<file path="src/rtl/puf_pkg.sv">
// Shared types and helpers for the RO-PUF challenge sequencer.
package puf_pkg;

  localparam int unsigned N_RO  = 16;
  localparam int unsigned SEL_W = $clog2(N_RO);

  typedef enum logic [2:0] {
    IDLE,
    SETUP,
    EVAL,
    SAMPLE,
    DONE
  } state_e;

  // RO index for pair k: (base + k + offset) mod N_RO via SEL_W-bit wrap-around.
  function automatic logic [SEL_W-1:0] sel_wrap(input logic [SEL_W-1:0] base,
                                                input int unsigned      k,
                                                input logic [SEL_W-1:0] offset);
    return SEL_W'(32'(base) + k + 32'(offset));
  endfunction

endpackage

</file>
<file path="src/rtl/puf_window_timer.sv">
// Loadable down-counter; tc_o is high while the loaded window has expired.
module puf_window_timer #(
  parameter int unsigned W = 7
) (
  input  logic         clk,
  input  logic         reset,
  input  logic         load_i,
  input  logic [W-1:0] load_val_i,
  output logic         tc_o
);

  logic [W-1:0] cnt_q, cnt_d;
  logic         tc_q;

  always_comb begin
    cnt_d = cnt_q;
    if (load_i) begin
      cnt_d = load_val_i;
    end else if (cnt_q != '0) begin
      cnt_d = cnt_q - W'(1);
    end
  end

  always_ff @(posedge clk) begin
    if (reset) begin
      cnt_q <= '0;
      tc_q  <= 1'b0;
    end else begin
      cnt_q <= cnt_d;
      tc_q  <= (cnt_d == '0);
    end
  end

  assign tc_o = tc_q;

endmodule

</file>
<file path="src/rtl/puf_challenge_sequencer.sv">
// Issues RO challenge pairs, times settle/eval windows and packs responses into a word.
module puf_challenge_sequencer
  import puf_pkg::*;
#(
  parameter int unsigned RESP_BITS     = 8,
  parameter int unsigned SETTLE_CYCLES = 2,
  parameter int unsigned EVAL_CYCLES   = 64
) (
  input  logic                 clk,
  input  logic                 reset,
  input  logic                 start,
  input  logic [SEL_W-1:0]     base_sel,
  input  logic [SEL_W-1:0]     offset,
  input  logic                 response,
  output logic [SEL_W-1:0]     cha0,
  output logic [SEL_W-1:0]     cha1,
  output logic                 cnt_run,
  output logic                 busy,
  output logic                 cfg_err,
  output logic [RESP_BITS-1:0] resp_word,
  output logic                 resp_valid,
  input  logic                 resp_ready
);

  localparam int unsigned T_MAX = (SETTLE_CYCLES > EVAL_CYCLES) ? SETTLE_CYCLES : EVAL_CYCLES;
  localparam int unsigned T_W   = $clog2(T_MAX + 1);
  localparam int unsigned K_W   = $clog2(RESP_BITS + 1);

  state_e               state_q, state_d;
  logic [SEL_W-1:0]     base_q, base_d, offset_q, offset_d;
  logic [SEL_W-1:0]     cha0_q, cha0_d, cha1_q, cha1_d;
  logic [K_W-1:0]       k_q, k_d, k_nxt;
  logic                 cnt_run_q, cnt_run_d, busy_q, busy_d;
  logic                 cfg_err_q, cfg_err_d, resp_valid_q, resp_valid_d;
  logic [RESP_BITS-1:0] resp_word_q, resp_word_d;
  logic                 tmr_load, tmr_tc;
  logic [T_W-1:0]       tmr_val;

  puf_window_timer #(.W(T_W)) u_timer (
    .clk       (clk),
    .reset     (reset),
    .load_i    (tmr_load),
    .load_val_i(tmr_val),
    .tc_o      (tmr_tc)
  );

  always_ff @(posedge clk) begin
    if (reset) begin
      state_q      <= IDLE;
      base_q       <= '0;
      offset_q     <= '0;
      cha0_q       <= '0;
      cha1_q       <= '0;
      k_q          <= '0;
      cnt_run_q    <= 1'b0;
      busy_q       <= 1'b0;
      cfg_err_q    <= 1'b0;
      resp_word_q  <= '0;
      resp_valid_q <= 1'b0;
    end else begin
      state_q      <= state_d;
      base_q       <= base_d;
      offset_q     <= offset_d;
      cha0_q       <= cha0_d;
      cha1_q       <= cha1_d;
      k_q          <= k_d;
      cnt_run_q    <= cnt_run_d;
      busy_q       <= busy_d;
      cfg_err_q    <= cfg_err_d;
      resp_word_q  <= resp_word_d;
      resp_valid_q <= resp_valid_d;
    end
  end

  // Registered outputs are computed from the next state so they line up with state entry.
  always_comb begin
    state_d      = state_q;
    base_d       = base_q;
    offset_d     = offset_q;
    cha0_d       = cha0_q;
    cha1_d       = cha1_q;
    k_d          = k_q;
    k_nxt        = k_q + K_W'(1);
    cnt_run_d    = cnt_run_q;
    busy_d       = busy_q;
    cfg_err_d    = 1'b0;
    resp_word_d  = resp_word_q;
    resp_valid_d = resp_valid_q;
    tmr_load     = 1'b0;
    tmr_val      = '0;

    unique case (state_q)
      IDLE: begin
        if (start) begin
          if (offset != '0) begin
            base_d      = base_sel;
            offset_d    = offset;
            k_d         = '0;
            busy_d      = 1'b1;
            resp_word_d = '0;
            cha0_d      = sel_wrap(base_sel, 0, '0);
            cha1_d      = sel_wrap(base_sel, 0, offset);
            cnt_run_d   = 1'b0;
            tmr_load    = 1'b1;
            tmr_val     = T_W'(SETTLE_CYCLES - 1);
            state_d     = SETUP;
          end else begin
            cfg_err_d = 1'b1;
          end
        end
      end
      SETUP: begin
        if (tmr_tc) begin
          cnt_run_d = 1'b1;
          tmr_load  = 1'b1;
          tmr_val   = T_W'(EVAL_CYCLES - 1);
          state_d   = EVAL;
        end
      end
      EVAL: begin
        if (tmr_tc) begin
          state_d = SAMPLE;
        end
      end
      SAMPLE: begin
        // Bit k is still zero here, so OR-ing in the response never disturbs earlier pairs.
        resp_word_d = resp_word_q | (RESP_BITS'(response) << k_q);
        cnt_run_d   = 1'b0;
        if (k_q == K_W'(RESP_BITS - 1)) begin
          resp_valid_d = 1'b1;
          busy_d       = 1'b0;
          state_d      = DONE;
        end else begin
          k_d      = k_nxt;
          cha0_d   = sel_wrap(base_q, 32'(k_nxt), '0);
          cha1_d   = sel_wrap(base_q, 32'(k_nxt), offset_q);
          tmr_load = 1'b1;
          tmr_val  = T_W'(SETTLE_CYCLES - 1);
          state_d  = SETUP;
        end
      end
      DONE: begin
        if (resp_ready) begin
          resp_valid_d = 1'b0;
          state_d      = IDLE;
        end
      end
      default: state_d = IDLE;
    endcase
  end

  assign cha0       = cha0_q;
  assign cha1       = cha1_q;
  assign cnt_run    = cnt_run_q;
  assign busy       = busy_q;
  assign cfg_err    = cfg_err_q;
  assign resp_word  = resp_word_q;
  assign resp_valid = resp_valid_q;

endmodule

</file>
<file path="config.mk">
export PLATFORM = ihp-sg13g2
export DESIGN_NAME = puf_challenge_sequencer
export DESIGN_NICKNAME = d
export VERILOG_FILES = /design/src/rtl/puf_pkg.sv /design/src/rtl/puf_window_timer.sv /design/src/rtl/puf_challenge_sequencer.sv
export SDC_FILE = /design/constraint.sdc
export NUM_CORES = 1
export LEC_CHECK = 0
export BUFFER_PORTS_ARGS = -buffer_cell sg13g2_buf_2
export CAP_MARGIN = 30
export CORE_MARGIN = 20
export CORE_UTILIZATION = 58
export CTS_CLUSTER_SIZE = 6
export DETAILED_ROUTE_END_ITERATION = 16
export PLACE_DENSITY = 0.82
export SLEW_MARGIN = 20
export SYNTH_ARGS = -nofsm -noshare
export SYNTH_HDL_FRONTEND = slang
export SYNTH_SLANG_ARGS = --single-unit
export TNS_END_PERCENT = 50
</file>
<file path="constraint.sdc">
create_clock -name clk -period 1.6 [get_ports clk]
set_clock_uncertainty 0.05 [all_clocks]
set_input_delay 0.24 -clock clk [delete_from_list [all_inputs] [get_ports clk]]
set_output_delay 0.24 -clock clk [all_outputs]
set_load 0.01 [all_outputs]
</file>
# Word-level counts from Yosys, hierarchy flattened
# Cells that the tools add are included.
# op_classes
add_sub_neg	5
eq_ne	12
n_shift	1
mux	46
bitwise	3
n_reduce_logical	15
# op_table
operator	n
$mux 4	9
$pmux 4 s2	3
$mux 3	6
$pmux 6 s3	1
$mux 1	16
$mux 8	2
$pmux 8 s2	1
$pmux 3 s5	1
$mux 7	2
$add 4x4->4	3
$reduce_and 4->1	3
$ne 2x2->1 const B	5
$reduce_and 3->1	3
$or 8x8->8	1
$shl 1x4->8	1
$logic_not 7->1	1
$reduce_bool 7->1	1
$sub 7x1->7 const B	1
$eq 3x2->1 const B	2
$mux 6	1
$pmux 1 s3	2
$reduce_and 5->1	1
$add 4x1->4 const B	1
$eq 4x3->1 const B	1
other kinds (10)	14
# word_totals
reg_bits	43
in_bits	13
output_inout_bits	20
elab_cells	95

# Logic depth before layout (Yosys ltp)
# Gate-level depths: netlist of the first run.
# logic_depth
ltp_word	6
depth_mapped	8
ltp_nobuf	7

# Hierarchy
# A second synthesis of the first run with hierarchy kept.
# hier_totals
cells_unflattened	310
hier_area_um2	4677.2
# by_module_without_submodules
module	instances	cells_each	area_per_inst_um2	seq_area_each_um2
puf_challenge_sequencer	1	252	3810.0	1714.6
puf_window_timer	1	58	867.2	391.9

# Worst setup path after synthesis of the first run
# No wires, ideal clock.
# synth_path
path_type	register to register
start	register base_q[0]
end	register cha1_q[3], in the netlist cha1[3]
setup_time_ns	0.123
arrival_ns	1.129
required_time_ns	1.427
path_slack_ns	0.298
stages_incl_launch_ff	9
path_buffers	1
synth_period_minus_slack_ns	1.302
path_cell_list	dfrbpq_1 or2_1 buf_4 a221oi_1 or4_1 nand4_1 or3_1 nand3_1 a21oi_2
# synth_between
elab_chain_len	4
# synth_rtl
element	line_no	rtl
from (decl)	puf_challenge_sequencer.sv:30	logic [SEL_W-1:0] base_q, base_d, offset_q, offset_d;
from (signal assigned)	puf_challenge_sequencer.sv:62	base_q <= base_d;
$add 4x4->4 (2 in a row)	puf_pkg.sv:19	return SEL_W'(32'(base) + k + 32'(offset));
$mux 4	puf_challenge_sequencer.sv:129	if (k_q == K_W'(RESP_BITS - 1)) begin
$pmux 4 s2	puf_challenge_sequencer.sv:92	unique case (state_q)
to (signal assigned)	puf_challenge_sequencer.sv:65	cha1_q <= cha1_d;
to (decl)	puf_challenge_sequencer.sv:31	logic [SEL_W-1:0] cha0_q, cha0_d, cha1_q, cha1_d;
# No other way between the ends. The select of a mux whose other input is x is not followed.
# A chain may end at the register's enable or synchronous reset.

# Final worst setup path of the first run
# layout_path
start	register k_q[2]
end	register cha1_q[0], in the netlist cha1[0]
# layout_between
elab_chain_len	3
# layout_rtl
element	line_no	rtl
from (decl)	puf_challenge_sequencer.sv:32	logic [K_W-1:0] k_q, k_d, k_nxt;
from (signal assigned)	puf_challenge_sequencer.sv:66	k_q <= k_d;
$eq 4x3->1	puf_challenge_sequencer.sv:129	
$ne 2x2->1 (no line)	n/a	
$reduce_and 4->1 (no line)	n/a	
# No other way between the ends.

==> run metrics, run 1 <==
run status finished clean; ANT cells 0; NumNets Final just under 400; Cell Count Post-Placement 367; root buffer cell buf_4; setup bufs post-CTS 0; vias in the first global route 2125; Metal4 global-route usage 0%; slew margin rel. 84.2%; Clock Sink Count between 40 and 50; Hold Crit Class in2reg; largest net degree at the start of global routing 9; Vias 2127; Die H 127 um; nature of the critical path endpoint flop; max cap viols 0; DPL Wire Length 6290 um; routed wire length 7760 um; Yosys cell types 30; Synth warnings 1; Yosys top cell by area dfrbpq_1; via/cell ratio 5.58; total gr overflow 0; routed len/inst 20.4 um; Metal3 usage between 10% and 20%; Worst-Margin Slew 0.397 ns; P per Cell Area 541 nW/um2; crit-path max FO 8; CTS Buf Count 9; crit path launch type flop; I/O pin count 33; Post-DRT Antenna Nets 0; worst path required time 1.65 ns; Pleak 0.151 uW; register area share after synthesis 47.9%; Iter 0 DRT Violations around 110; Die ar. 16200 um2; Core Rows 22; peak supply drop 4.29 mV; Main synth FF type dfrbpq_1; drt drc 0; Metal2 usage between 10% and 20%; max-fanout violation count 0; CTS tree built; Clock Latency Late Sink 0.23 ns; core box area between 7000 and 8000 um2; number of synthesized register bits 43; Initial DRT Pass Iterations 4; Initial Util between 60% and 70%; area of the mapped netlist approximately 4400 um2; H-tree depth 3; Worst-path clk slew 0.04 ns; post-synth top area share 47.9%; gpl congestion just under 0.5; f_max between 700 and 800 MHz; final setup fails 0; final worst path period share 89.2%; Hold-fix buffers, CTS 0; PnR worst setup slack around 0.17 ns; syn_area_per_cell 15.2 um2; Tap Cells 0; post-route non-filler standard cell count 381; Fin Setup TNS 0 ns; pre-CTS setup slack 0.169 ns; synth top area cells dfrbpq_1 48%, a21oi_1 7.2%, nand2_1 5.4%, nor2_1 4.9%, o21ai_1 4.7%; cells resized by post-CTS repair 0; Final Max Tran Viols 0; GRT Max-Usage Layer Metal2; gr usage total 6.91%; share of cells above drive strength 1 11.8%; WHS about 0.12 ns; Hold Violations, Final 0; Clock Tree Buf Depth 2; CP arrival 1.48 ns; Area growth syn-to-layout 17.3%; minimum clock period between 1 and 1.5 ns; port bufs 32; initial antenna violation count 0; RSZ-0062 raised after global routing no; first-pass GRT wire length 12400 um; Crit Path Class reg2reg; Chip Width 127 um; Mapped Cells 289
per-layer routing:
| metal | part of all wire (%) | up-vias | wire length [um] |
|---|---|---|---|
| Metal1 | - | 1154 | - |
| Metal2 | 55 | 941 | 4310 |
| Metal3 | 43 | 32 | 3320 |
| Metal4 | 1.7 | 0 | 131 |
| Metal5 | 0 | - | 0 |
metrics by stage:
step           util [%]  cell area, um2  power [uW]
2_1_floorplan         -            4710        2200
3_5_place_dp       69.3            5000        2350
3_3_place_gp       69.3            5000        2340
4_1_cts            71.4            5160        2810
5_1_grt            71.4            5160        2940
6_report           71.4            5160        2790
cell families (layout without fill, tap and decap cells):
family          after synthesis  count (layout)  synth area share (%)
simple gates                128             128                  25.4
compound gates               67              67                  14.5
flops                        43              43                  47.9
buf+inv                      28              78                  4.58
xor+xnor                     19              19                  6.27
mux                           3               3                  1.24
other cells                   1              43                 0.165
flip-flops by register name, indices dropped and copies added (netlist names), 3 cells and up:
register and cells:
cha1 4, cha0 4, k_q 4, u_timer.cnt_q 7, state_q 3, offset_q 4
base_q 4, resp_word 8
power breakdown:
group / internal (uW) / switching [uW] / total, uW
clock: 216 / 233 / 449
combinational: 274 / 357 / 631
sequential: 1640 / 71.7 / 1710
total: 2130 / 662 / 2790
Yosys cell counts (2+ instances only):
cell,instances
dfrbpq_1,43
a21oi_1,35
nand2_1,33
nor2_1,30
o21ai_1,23
inv_1,14
nor3_1,13
buf_1,12
nand3_1,10
xnor2_1,10
xor2_1,9
and2_1,8
nand2b_1,7
a22oi_1,5
nor2b_1,5
or3_1,5
nand4_1,4
nor4_1,4
mux2_1,3
or2_1,3
or4_1,3
a221oi_1,2
worst max-delay path, cell delays in order, from the launching register on:
cell and delay, ns:
dfrbpq_1 0.28, nand3_1 0.17, o21ai_1 0.19, o21ai_1 0.12, nand2b_1 0.13, buf_1 0.19
nand2_1 0.09, a21oi_1 0.09
worst paths after layout:
kind	start	end	slack, ns	cells after the start
worst max-delay path	k_q[2]$_SDFFE_PP0P_	cha1[0]$_SDFFE_PP0P_	0.17	7
worst min-delay path	resp_ready	resp_valid$_SDFFE_PP0P_	0.12	2
worst max register to register	k_q[2]$_SDFFE_PP0P_	cha1[0]$_SDFFE_PP0P_	0.17	7
worst min register to register	resp_word[4]$_SDFFE_PP0P_	resp_word[4]$_SDFFE_PP0P_	0.24	2
cell type report:
cell class,count,area [um2]
inverter,14,76.2
timing repair buffer,50,423
clock buffer,9,131
tie,43,312
clock inverter,5,27.2
fill,354,2060
multi-input combinational,217,2090
sequential,43,2110
placed cells by master, fill, tap and decap left out, types with 7 or more instances in the layout:
master / Yosys / layout
buf_1: 12 / 17
nand3_1: 10 / 10
tiehi: 1 / 43
xnor2_1: 10 / 10
nor2_1: 30 / 30
o21ai_1: 23 / 23
buf_4: 1 / 9
a21oi_1: 35 / 35
dfrbpq_1: 43 / 43
inv_1: 14 / 19
nand2_1: 33 / 33
nand2b_1: 7 / 7
and2_1: 8 / 8
buf_2: 0 / 33
nor3_1: 13 / 13
xor2_1: 9 / 9
Note: power is estimated with default switching activity, not from simulation.
==> inputs of run 2 (changes only) <==
PLACE_DENSITY = not set   (was 0.82)
PLACE_DENSITY_LB_ADDON = 0.2   (was not set)
==> run metrics, run 2 (synthesis gave the netlist of run 1 again) <==
largest net degree at the start of global routing 9 (unchanged); Hold Violations, Final 0 (unchanged); total gr overflow 0 (unchanged); switching part of the total power 24.0% (+0.36 points); FF-to-FF path depth 7 (unchanged); Clock Tree Buf Depth 2 (unchanged); CP max stage delay 0.29 ns (about the same); most frequent cells in the layout 43 x dfrbpq_1, 43 x tiehi, 35 x a21oi_1; Hold Path Depth 2 (unchanged); Tap Cells 0 (unchanged); Core Rows 22 (unchanged); sequential power share 61.0% (-0.3 points); routed len/inst 20.4 um (about the same); f_max 701 MHz (+0.13%); initial antenna violation count 0 (unchanged); I/O pin count 33 (unchanged); Initial DRT Pass Iterations 4 (unchanged); core box area 7220 um2 (unchanged); cells resized by post-CTS repair 0 (unchanged); Vias 2098 (-1.4%); Largest delay share family, worst path simple AND/OR/NAND/NOR gates; Die H 127 um (unchanged); Pleak 0.150 uW (-0.71%); final worst path period share 89.1% (-0.11 points); CP Depth 7 (unchanged); vias in the first global route 2115 (-0.47%); combinational power share 22.6% (about the same); DPL Wire Length 6270 um (-0.28%); nature of the critical path endpoint flop; Hold-fix buffers, CTS 0 (unchanged); port bufs 32 (unchanged); first-pass GRT wire length 12500 um (+1.3%); crit path cell chain or2_1 -> a221oi_1 -> or4_1 -> nand4_1 -> o21ai_1 -> nand3_1 -> a21oi_2; NumNets Final 392 (+0.26%); via/cell ratio 5.49 (-1.6%); Clock Latency Late Sink 0.22 ns (about the same); drt drc 0 (unchanged); max-fanout violation count 0 (unchanged); Iter 0 DRT Violations 86 (-20%); H-tree depth 3 (unchanged); CP arrival 1.48 ns (about the same); RSZ-0062 raised after global routing no; Post-DRT Antenna Nets 0 (unchanged); gpl congestion 0.493 (+0.65%); Final Max Tran Viols 0 (unchanged); slew margin rel. 83.6% (-0.59 points); Clock Sink Count 43 (unchanged); CTS tree built; Hold Crit Class in2reg; peak supply drop 4.79 mV (+12%); minimum clock period 1.43 ns (-0.00181 ns); CTS Buf Count 9 (unchanged); worst path required time 1.65 ns (about the same); Worst-Margin Slew 0.412 ns (+0.0148 ns); root buffer cell buf_4; crit path launch type flop; max cap viols 0 (unchanged); run status finished clean; final setup fails 0 (unchanged); P per Cell Area 543 nW/um2 (+0.43%); switching power 676 uW (+2.1%); Area growth syn-to-layout 17.4%; # fillers 358 (+1.1%); Worst path slowest cell a221oi_1; max reg flops 8 (unchanged); Die ar. 16200 um2 (unchanged); Util after Layout 71.5% (+0.10 points); crit-path max FO 5 (-3); Chip Width 127 um (unchanged); Internal 2130 uW (about the same); ANT cells 0 (unchanged); share of cells above drive strength 1 11.8% (-0.031 points); Initial Util 60.9% (unchanged); gr usage total 6.85% (-0.057 points); routed wire length 7780 um (+0.24%); Fin Setup TNS 0 ns (unchanged); Crit Path Class reg2reg; Cell Count Post-Placement 368 (+0.27%); power share of the clock group 16.3% (+0.2 points); post-route non-filler standard cell count 382 (+0.26%); setup bufs post-CTS 0 (unchanged); Worst-path clk slew 0.05 ns (about the same); Buf+Inv Stages, Crit Path 0 (-1)
## run 2: path summary, 6_finish.rpt
check / start / end / slack (ns)
worst max-delay path: k_q[1]$_SDFFE_PP0P_ / cha1[3]$_SDFFE_PP0P_ / 0.17
worst max register to register: k_q[1]$_SDFFE_PP0P_ / cha1[3]$_SDFFE_PP0P_ / 0.17
worst min register to register: resp_word[4]$_SDFFE_PP0P_ / resp_word[4]$_SDFFE_PP0P_ / 0.24
worst min-delay path: resp_ready / resp_valid$_SDFFE_PP0P_ / 0.12
## run 2: power by group through the flow
stage | combinational (uW) | clock [uW] | sequential (uW)
after floorplan | 481 | 0 | 1720
after global placement | 620 | 0 | 1730
after detailed placement | 630 | 0 | 1730
after CTS | 632 | 475 | 1710
after global routing | 712 | 523 | 1720
final | 636 | 459 | 1710
## run 2: cell type report
| cell class | count | area (um2) | share of cell area (%) |
|---|---|---|---|
| sequential | 43 | 2110 | 40.8 |
| timing repair buffer | 51 | 430 | 8.32 |
| clock inverter | 5 | 27.2 | 0.527 |
| tie | 43 | 312 | 6.04 |
| inverter | 14 | 76.2 | 1.47 |
| multi-input combinational | 217 | 2090 | 40.4 |
| clock buffer | 9 | 131 | 2.53 |
## run 2: metrics by stage
step	worst slack, ns	hold WS [ns]	cell area (um2)	total power [uW]
after global placement	0.240	0.222	5010	2350
after floorplan	0.298	0.217	4710	2200
after global routing	0.0689	0.113	5170	2960
after detailed placement	0.169	0.225	5010	2360
after CTS	0.192	0.115	5170	2820
final	0.174	0.123	5170	2810
## run 2: metal layers
layer	share of wire (%)	routed length, um	global-route usage (%)	vias to the layer above
Metal1	-	-	-	1162
Metal2	56	4340	18.5	904
Metal3	42	3290	9.99	32
Metal4	2.0	152	0	0
Metal5	0	0	0	-
==> inputs of run 3 (changes only) <==
==> constraint.sdc (replaced) <==
create_clock -name clk -period 1.6 [get_ports clk]
set_clock_uncertainty 0.05 [all_clocks]
set_input_delay 0 -clock clk [delete_from_list [all_inputs] [get_ports clk]]
set_output_delay 0 -clock clk [all_outputs]
set_load 0.01 [all_outputs]
==> run metrics, run 3 (synthesis gave the netlist of run 1 again) <==
Hold Crit Start start; setup bufs post-CTS 0 (unchanged); Tap Cells 0 (unchanged); Hold Violations, Final 0 (unchanged); CTS Buf Count 9 (unchanged); drt drc 0 (unchanged); crit-path max FO 5 (unchanged); root buffer cell buf_4; H-tree depth 3 (unchanged); Clock Tree Buf Depth 2 (unchanged); Hold-fix buffers, CTS 11 (+11); Buf+Inv Stages, Crit Path 0 (unchanged); Worst path slowest cell a221oi_1; crit path launch type flop; Final Max Tran Viols 0 (unchanged); f_max 689 MHz (-1.8%); Initial Util 60.9% (unchanged); ANT cells 0 (unchanged); NumNets Final 400 (+2.0%); reg-to-reg critical path startpoint base_q[0]$_SDFFE_PP0P_; Die H 127 um (unchanged); initial antenna violation count 0 (unchanged); Initial DRT Pass Iterations 4 (unchanged); Largest delay share family, worst path simple AND/OR/NAND/NOR gates; nature of the critical path endpoint flop; I/O pin count 33 (unchanged); Worst Hold End cfg_err$_SDFF_PP0_; wire length on Metal4 227 um (+49%); max reg flops 8 (unchanged); run status finished clean; routed len/inst 21.2 um (+4.1%); DPL Wire Length 6430 um (+2.5%); max cap viols 0 (unchanged); # fillers 350 (-2.2%); Worst-path clk slew 0.05 ns (about the same); Fin Setup TNS 0 ns (unchanged); Cell Count Post-Placement 365 (-0.82%); RR Endpoint cha1[3]$_SDFFE_PP0P_; P per Cell Area 533 nW/um2 (-2.0%); slew margin rel. 84.5% (+0.92 points); CTS tree built; post-route non-filler standard cell count 390 (+2.1%); Hold Crit Class in2reg; reg2reg setup slack 0.15 ns (-0.03 ns); routed wire length 8260 um (+6.2%); FF-to-FF path depth 7 (unchanged); Final Power 2840 uW (+1.0%); most frequent cells in the layout 43 x dfrbpq_1, 43 x tiehi, 35 x a21oi_1; peak supply drop 8.97 mV (+87%); Die ar. 16200 um2 (unchanged); cells resized by post-CTS repair 0 (unchanged); core box area 7220 um2 (unchanged); total gr overflow 0 (unchanged); Crit Path Class reg2reg; worst path required time 1.66 ns (about the same); minimum clock period 1.45 ns (+0.0256 ns); Clock Sink Count 43 (unchanged); Chip Width 127 um (unchanged); Post-DRT Antenna Nets 0 (unchanged); CP arrival 1.51 ns (+0.03 ns); crit path cell chain or2_1 -> a221oi_1 -> or4_1 -> nand4_1 -> or3_1 -> nand3_1 -> a21oi_2; gpl congestion 0.491 (-0.45%); Hold Path Depth 3 (+1); WL Metal2 4760 um (+9.9%); share of cells above drive strength 1 11.3% (-0.50 points); Seq. cell area 2110 um2 (unchanged); Clock Latency Late Sink 0.23 ns (about the same); port bufs 32 (unchanged); Crit. Startpoint base_q[0]$_SDFFE_PP0P_; area of the multi-input gates 2090 um2 (unchanged); Iter 0 DRT Violations 98 (+14%); Area growth syn-to-layout 21.0%; Core Rows 22 (unchanged); vias in the first global route 2183 (+3.2%); largest net degree at the start of global routing 9 (unchanged); Pleak 0.143 uW (-4.2%); via/cell ratio 5.66 (+3.1%); WL Metal3 3270 um (-0.55%); max-fanout violation count 0 (unchanged); final worst path period share 90.7% (+1.6 points); CP max stage delay 0.33 ns (+0.04 ns); RSZ-0062 raised after global routing no; final setup fails 0 (unchanged); Vias 2209 (+5.3%); first-pass GRT wire length 13500 um (+7.6%); Worst-Margin Slew 0.389 ns (-0.0231 ns); gr usage total 7.42% (+0.57 points)
==> run 3: final cells by class <==
class / instances / share of cell area, %
clock inverter: 5 / 0.511
sequential: 43 / 39.6
tie: 43 / 5.86
multi-input combinational: 217 / 39.2
inverter: 14 / 1.43
timing repair buffer: 59 / 11.0
clock buffer: 9 / 2.45
==> run 3: how the worst max path moves through the flow <==
stage	cells past startpoint	to
6_report	7	cha1[3]$_SDFFE_PP0P_
5_1_grt	5	resp_word[3]$_SDFFE_PP0P_
4_1_cts	7	cha1[3]$_SDFFE_PP0P_
3_5_place_dp	7	cha1[3]$_SDFFE_PP0P_
3_3_place_gp	5	resp_word[3]$_SDFFE_PP0P_
2_1_floorplan	8	cha1[3]$_SDFFE_PP0P_
==> run 3: through the flow <==
step                      setup slack, ns  hold WS (ns)  cell area [um2]  utilization (%)
final                               0.149        0.0464             5330             73.7
after global placement              0.245         0.101             4990             69.0
after global routing               0.0387        0.0362             5330             73.7
after CTS                           0.151        0.0330             5330             73.7
after floorplan                     0.298        0.0365             4710                -
after detailed placement            0.163         0.107             4990             69.0
==> run 3: tightest hold or removal path: stages <==
cell	delay (ns)
buf_2	0.07
and2_1	0.12
nor2b_1	0.10
==> run 3: power by group <==
| group | internal [uW] | total (uW) | switching [uW] |
|---|---|---|---|
| Clock | 216 | 463 | 247 |
| Sequential | 1640 | 1720 | 76.6 |
| Combinational | 285 | 657 | 372 |
| Total | 2140 | 2840 | 695 |
==> run 3: routing by layer <==
| metal | track usage, % | vias up | part of all wire (%) |
|---|---|---|---|
| Metal1 | - | 1184 | - |
| Metal2 | 20.6 | 972 | 58 |
| Metal3 | 10.4 | 53 | 40 |
| Metal4 | 0 | 0 | 2.7 |
| Metal5 | 0 | - | 0 |
